`config.mk`:
```
export PLATFORM = asap7
export DESIGN_NAME = jtpopeye_objscan
export DESIGN_NICKNAME = d
export VERILOG_FILES = /design/src/rtl/jtpopeye_objscan_pkg.sv /design/src/rtl/jtpopeye_objlbuf.sv /design/src/rtl/jtpopeye_objscan.sv
export SDC_FILE = /design/constraint.sdc
export NUM_CORES = 2
export LEC_CHECK = 0
export BUFFER_PORTS_ARGS = -buffer_cell BUFx2_ASAP7_75t_R
export CAP_MARGIN = 20
export CORE_ASPECT_RATIO = 0.6
export CORE_UTILIZATION = 35
export CORNER = BC
export DETAILED_ROUTE_END_ITERATION = 10
export PLACE_DENSITY_LB_ADDON = 0.08
export REMOVE_ABC_BUFFERS = 1
export SLEW_MARGIN = 25
export SYNTH_ARGS = -nofsm -noshare
export SYNTH_HDL_FRONTEND = slang
export SYNTH_SLANG_ARGS = --single-unit
```
`constraint.sdc`:
```
# times in ps, capacitances in fF
create_clock -name clk -period 470 [get_ports clk]
set_input_delay 47 -clock clk [delete_from_list [all_inputs] [get_ports clk]]
set_output_delay 47 -clock clk [all_outputs]
set_load 2 [all_outputs]
```
`src/rtl/jtpopeye_objscan_pkg.sv`:
```
// Shared definitions for the object line scanner: sprite entry layout,
// DJ descriptor field positions and scanner FSM encoding.
package jtpopeye_objscan_pkg;

    localparam logic [1:0] BYTE_X    = 2'd0;
    localparam logic [1:0] BYTE_Y    = 2'd1;
    localparam logic [1:0] BYTE_CODE = 2'd2;
    localparam logic [1:0] BYTE_ATTR = 2'd3;

    localparam int DJ_W          = 18;
    localparam int DJ_ROW_LSB    = 0;
    localparam int DJ_CODE_LSB   = 4;
    localparam int DJ_HFLIP      = 11;
    localparam int DJ_CSTART_LSB = 12;
    localparam int DJ_PAL_LSB    = 14;
    localparam int DJ_CODE7      = 17;

    typedef enum logic [1:0] {
        ST_IDLE  = 2'd0,
        ST_CLR   = 2'd1,
        ST_FETCH = 2'd2,
        ST_EVAL  = 2'd3
    } scan_state_t;

    // byte2 = {hflip, code[6:0]}, byte3 = {pal[2:0], code[7], xx, cstart[1:0]}
    function automatic logic [DJ_W-1:0] pack_dj(
        input logic [3:0] row,
        input logic [7:0] code_byte,
        input logic [7:0] attr_byte
    );
        logic [DJ_W-1:0] dj;
        dj = '0;
        dj[DJ_ROW_LSB    +: 4] = row;
        dj[DJ_CODE_LSB   +: 7] = code_byte[6:0];
        dj[DJ_HFLIP]           = code_byte[7];
        dj[DJ_CSTART_LSB +: 2] = attr_byte[1:0];
        dj[DJ_PAL_LSB    +: 3] = attr_byte[7:5];
        dj[DJ_CODE7]           = attr_byte[4];
        return dj;
    endfunction

endpackage

```
`src/rtl/jtpopeye_objlbuf.sv`:
```
// Double-buffered object line buffer: 2 banks x 64 slots of DJ descriptors,
// one write port on wbank, one read port on the opposite bank.
module jtpopeye_objlbuf
    import jtpopeye_objscan_pkg::*;
(
    input  logic            clk,
    input  logic            rst_n,
    input  logic            wbank,
    input  logic            clr,
    input  logic            we,
    input  logic [5:0]      waddr,
    input  logic [DJ_W-1:0] wdata,
    output logic            wvalid,
    input  logic [5:0]      raddr,
    output logic [DJ_W-1:0] rdata
);

    logic [1:0][63:0] valid;
    logic [DJ_W-1:0]  mem [0:127];
    logic             rbank;

    assign rbank  = ~wbank;
    assign wvalid = valid[wbank][waddr];

    // Payload needs no reset: the valid vector gates every read.
    always_ff @(posedge clk) begin
        if (we) mem[{wbank, waddr}] <= wdata;
    end

    always_ff @(posedge clk or negedge rst_n) begin
        if (!rst_n) begin
            valid <= '0;
        end else if (clr) begin
            valid[wbank] <= '0;
        end else if (we) begin
            valid[wbank][waddr] <= 1'b1;
        end
    end

    assign rdata = valid[rbank][raddr] ? mem[{rbank, raddr}] : '0;

endmodule

```
`src/rtl/jtpopeye_objscan.sv`:
```
// Object line scanner: walks sprite RAM each line, stores hitting objects'
// descriptors into the back bank and plays the front bank out on DJ.
module jtpopeye_objscan
    import jtpopeye_objscan_pkg::*;
#(
    parameter int OBJ_NUM = 64,
    parameter int OBJ_H   = 16
)(
    input  logic        clk,
    input  logic        rst_n,
    input  logic        pxl_cen,
    input  logic        line_start,
    input  logic [7:0]  V,
    input  logic [7:0]  H,
    input  logic        HB,
    input  logic        VB,
    input  logic        RV_n,
    output logic        obj_ram_cs,
    output logic [7:0]  obj_ram_addr,
    input  logic [7:0]  obj_ram_data,
    output logic [17:0] DJ,
    output logic        scan_busy
);

    localparam logic [5:0] LAST = 6'(OBJ_NUM - 1);

    scan_state_t     state, state_nxt;
    logic [5:0]      entry;
    logic [1:0]      bsel;
    logic            wbank;
    logic [7:0]      vline, x_q, y_q, code_q;
    logic [7:0]      row;
    logic            hit, clr, we, wvalid;
    logic [DJ_W-1:0] wdata, rdata;
    logic [5:0]      raddr;
    logic            unused;

    assign unused = ^{H[1:0], x_q[1:0]};

    always_ff @(posedge clk or negedge rst_n) begin
        if (!rst_n) state <= ST_IDLE;
        else        state <= state_nxt;
    end

    // line_start wins in every state: a running scan is abandoned
    always_comb begin
        state_nxt = state;
        if (line_start) begin
            state_nxt = ST_CLR;
        end else begin
            case (state)
                ST_IDLE:  state_nxt = ST_IDLE;
                ST_CLR:   state_nxt = ST_FETCH;
                ST_FETCH: if (bsel == BYTE_ATTR) state_nxt = ST_EVAL;
                ST_EVAL:  state_nxt = (entry == LAST) ? ST_IDLE : ST_FETCH;
                default:  state_nxt = ST_IDLE;
            endcase
        end
    end

    always_comb begin
        obj_ram_cs   = 1'b0;
        obj_ram_addr = 8'd0;
        clr          = 1'b0;
        we           = 1'b0;
        case (state)
            ST_CLR:   clr = ~line_start;
            ST_FETCH: begin
                obj_ram_cs   = 1'b1;
                obj_ram_addr = {entry, bsel};
            end
            ST_EVAL:  we = hit & ~wvalid & ~line_start;
            default: ;
        endcase
    end

    always_ff @(posedge clk or negedge rst_n) begin
        if (!rst_n) begin
            wbank  <= 1'b0;
            entry  <= 6'd0;
            bsel   <= 2'd0;
            vline  <= 8'd0;
            x_q    <= 8'd0;
            y_q    <= 8'd0;
            code_q <= 8'd0;
        end else if (line_start) begin
            wbank <= ~wbank;
            vline <= V;
        end else begin
            case (state)
                ST_CLR: begin
                    entry <= 6'd0;
                    bsel  <= 2'd0;
                end
                ST_FETCH: begin
                    bsel <= bsel + 2'd1;
                    // RAM data lags the address by one clk
                    case (bsel)
                        BYTE_Y:    x_q    <= obj_ram_data;
                        BYTE_CODE: y_q    <= obj_ram_data;
                        BYTE_ATTR: code_q <= obj_ram_data;
                        default: ;
                    endcase
                end
                ST_EVAL: entry <= entry + 6'd1;
                default: ;
            endcase
        end
    end

    assign row   = vline - y_q;
    assign hit   = row < 8'(OBJ_H);
    assign wdata = pack_dj(row[3:0], code_q, obj_ram_data);
    assign raddr = RV_n ? H[7:2] : ~H[7:2];

    jtpopeye_objlbuf u_lbuf (
        .clk    (clk),
        .rst_n  (rst_n),
        .wbank  (wbank),
        .clr    (clr),
        .we     (we),
        .waddr  (x_q[7:2]),
        .wdata  (wdata),
        .wvalid (wvalid),
        .raddr  (raddr),
        .rdata  (rdata)
    );

    always_ff @(posedge clk or negedge rst_n) begin
        if (!rst_n)       DJ <= '0;
        else if (pxl_cen) DJ <= (HB || VB) ? '0 : rdata;
    end

    assign scan_busy = (state != ST_IDLE);

endmodule

```
==> results_dict.tcl <==
set metrics [dict create \
    post_dp_cell_area_um2 1830 \
    critPathBufInv 4 \
    drt-total-wl_um 61700 \
    gp_congestion 0.608 \
    die_area_um2 5480 \
    cts.sinks 2491 \
    synthCells 13100 \
    cp.arrival_ps 554 \
    synth_seq_area_share 0.409 \
    final_cell_area_um2 1920 \
    maxCapViolCount 0 \
    hpwl_um 43400 \
    yosysUniqueCellTypes 43 \
    max_freq_mhz 2160 \
    h-tree-depth 4 \
    crit_path_frequent_cell "BUFx6f" \
    fin_cells 14000 \
    clk_pin_slew_worst_paths_ps 17 \
    tightest_slew_ps 269 \
    area_growth_pct 5.71 \
    routed_via_density 9.45 \
    hp-start "obj_ram_data[6]" \
    grt_pass1_wl_um 82900 \
    worstPathRequired_ps 561 \
    num-nets-final 13200 \
    syn_area_um2 1810 \
    grt.overflow.total 0 \
    initial_core_util 0.351 \
    synth_top_cell_area_share 0.370 \
    ff2ff_path_depth 12 \
    min_path_type "input port to register" \
    regToRegEndpoint "u_lbuf.mem[2][9]$_DFFE_PP_" \
    fin_worst_skew_ps 13.2 \
    yosys_warnings 1 \
    nFillCells 23200 \
    die_h_um 57.8 \
    ys_ff_latch 2491 \
    end_kind "register" \
    drt-pass1-iter-count 6 \
    power.net_switching_uw 8240 \
    numCtsBuffers 134 \
    slew_headroom 0.159 \
    crit_path_start_kind "register" \
    hold_depth 5 \
    cts-root-buf "BUFx24" \
    port_buffers 56 \
    post-route-util 0.371 \
    wl_per_cell_um 4.42 \
    cts_tree "done" \
    critPathMaxStageDelay_ps 51 \
    cp_slowest_cell "OA211x2" \
    core_um2 5170 \
    grt_usage 0.129 \
    critPathTopFamily "compound AO/OA/AOI/OAI gates" \
    period_minus_slack_ps 462 \
    ant_nets 0 \
    drt-initial-drc-count 2974 \
    pin_count 59 \
    power.internal_uw 15000 \
    cellLeakagePower_uw 1.27 \
    drc 0 \
    cts_buffer_depth 4 \
    synth_top_area_cell "DFFHQNx1" \
    seq_power_share 0.357 \
    setup_viol 0 \
    worst-path-max-fanout 52 \
    placementRows 206 \
    fin_crit_sh 0.984 \
    via_count 132000 \
    seq_area_um2 743 \
    outcome "completed" \
    fin_tns_setup_ps 0 \
    drv_slew 0 \
    grt_setup_unrepaired "false" \
    critical_path_class "register to register" \
    yosys-top-cells-area "DFFHQNx1 37%, AND2x2 8.8%, OA21x2 8.3%" \
    clockPowerShare 0.330 \
    grt_max_degree 82 \
    crit_path_cell_trace "BUFx6f > BUFx6f > OA211x2 > OA21x2 > OR5x1 > AO22x1 > OR4x2 > BUFx6f > AO211x2 > BUFx6f > AND2x2 > AOI21x1" \
    grt_pass1_vias 108000 \
    switching_share 0.354 \
    powerDensity_nw_per_um2 12100 \
    avgSynthCellArea_um2 0.138 \
    irDropWorstVdd_v 0.00689 \
    dp_cells 13600 \
    clock_latency_ps 114 \
    r2r-start "wbank$_DFFE_PN0P_" \
    drive_gt1_frac 0.438 \
    diodes 0 \
    hold_viol 0 \
    rrSetupSlack_ps 8 \
    hold_end "u_lbuf.mem[73][15]$_DFFE_PP_" \
    die_x_um 94.9 \
    hold_slack_ps 25.9 \
    multiInputGateArea_um2 957 \
    comb_power_share 0.313 \
]
power groups by stage:
stage          Sequential, µW  Clock (µW)  Combinational, µW
2_1_floorplan            9060           0               4490
3_3_place_gp             8590           0               7110
3_5_place_dp             8570           0               7180
4_1_cts                  8330        7730               7230
5_1_grt                  8320        7960               7500
6_report                 8310        7680               7300
per-stage QoR:
step	setup WS (ps)	total power (µW)
after floorplan	-1320	13500
after global placement	23.0	15700
after global routing	4.68	23800
final	7.68	23300
after detailed placement	21.1	15700
after CTS	11.9	23300
area by class of cell:
cell class,count,share of cell area
Clock buffer,205,0.0378
Tie cell,187,0.00427
Tap cell,724,0.0110
Timing Repair Buffer,1065,0.0563
Sequential cell,2491,0.387
Clock inverter,32,0.00142
Multi-Input combinational cell,9123,0.499
Inverter,127,0.00290
synthesized netlist by cell type (all sizes together):
cell type / instances
AND3: 38
OA33: 19
AO222: 8
NAND2: 1579
XOR2: 12
AO33: 10
OA31: 13
DFFASRHQN: 187
MAJ: 6
OA22: 26
XNOR2: 13
NOR2: 52
AO211: 128
FA: 2
OAI21: 149
OR4: 139
AND5: 128
NAND3: 1
AO221: 295
OR2: 286
AOI21: 1110
AO22: 16
OR5: 8
BUF: 1389
TIEHI: 1
OAI22: 25
OR3: 173
AO32: 28
INV: 127
OA211: 514
NOR3: 1
AOI211: 101
DFFHQN: 2304
AND2: 1828
AND4: 6
AO21: 920
AOI221: 7
OA21: 1482
state kept, by name, summed over array words and instances (netlist names):
register      cells
DJ               18
u_lbuf.valid    128
u_lbuf.mem     2304
x_q               6
state             2
wbank             1
bsel              2
entry             6
vline             8
y_q               8
code_q            8
worst min-delay path, delay by kind of cell:
kind / cells / cell delay [ps]
AO/OA/AOI/OAI: 1 / 19
buffers and inverters: 4 / 69
placed cells by master, fill, tap and decap left out, drive strengths merged:
master / n
DFFHQN: 2304
AND2: 1828
NAND2: 1579
OA21: 1482
BUF: 1270
AOI21: 1110
AO21: 920
OA211: 514
AO221: 295
OR2: 286
DFFASRHQN: 187
TIEHI: 187
OR3: 173
INV: 159
OAI21: 149
OR4: 139
AO211: 128
AND5: 128
AOI211: 101
NOR2: 52
AND3: 38
AO32: 28
OA22: 26
OAI22: 25
OA33: 19
AO22: 16
XNOR2: 13
OA31: 13
XOR2: 12
AO33: 10
OR5: 8
AO222: 8
AOI221: 7
MAJ: 6
AND4: 6
FA: 2
NAND3: 1
NOR3: 1
repair_timing:
action | CTS | global route
hold buffers | 127 | 0
gates resized for setup | 0 | 1
endpoints found under the hold margin | 458 | 0
endpoints found under the setup margin | 0 | 143
setup buffers | 0 | 3
cell families after synthesis:
| logic type | count (synthesis) | share of synthesized area |
|---|---|---|
| adders and majority gates | 8 | 0.000659 |
| other | 1 | 0.0000241 |
| and+or+nand+nor | 4239 | 0.220 |
| buffers and inverters | 1516 | 0.0633 |
| DFF | 2491 | 0.409 |
| AOI/OAI and AO/OA | 4851 | 0.304 |
| xor gates and xnor gates | 25 | 0.00221 |
worst max-delay path by stage:
stage	startpoint	endpoint	slack [ps]	cells past startpoint
after floorplan	wbank$_DFFE_PN0P_	u_lbuf.mem[0][10]$_DFFE_PP_	-1320	9
after global placement	wbank$_DFFE_PN0P_	u_lbuf.mem[103][13]$_DFFE_PP_	23	14
after detailed placement	wbank$_DFFE_PN0P_	u_lbuf.mem[103][16]$_DFFE_PP_	21	14
after CTS	wbank$_DFFE_PN0P_	u_lbuf.mem[102][12]$_DFFE_PP_	12	14
after global routing	wbank$_DFFE_PN0P_	u_lbuf.mem[7][2]$_DFFE_PP_	5	12
final	wbank$_DFFE_PN0P_	u_lbuf.mem[2][9]$_DFFE_PP_	8	12
per-layer routing:
metal | part of all wire | routed length, µm | GRT usage | vias to the layer above
M7 | 0.00015 | 9 | 0 | -
M1 | - | - | - | 45100
M4 | 0.11 | 6930 | 0.0483 | 557
M2 | 0.45 | 27700 | 0.344 | 77700
M5 | 0.016 | 993 | 0.0145 | 17
M3 | 0.42 | 26000 | 0.228 | 8380
M6 | 0.00042 | 26 | 0.000468 | 4
Note: power is estimated with default switching activity, not from simulation.
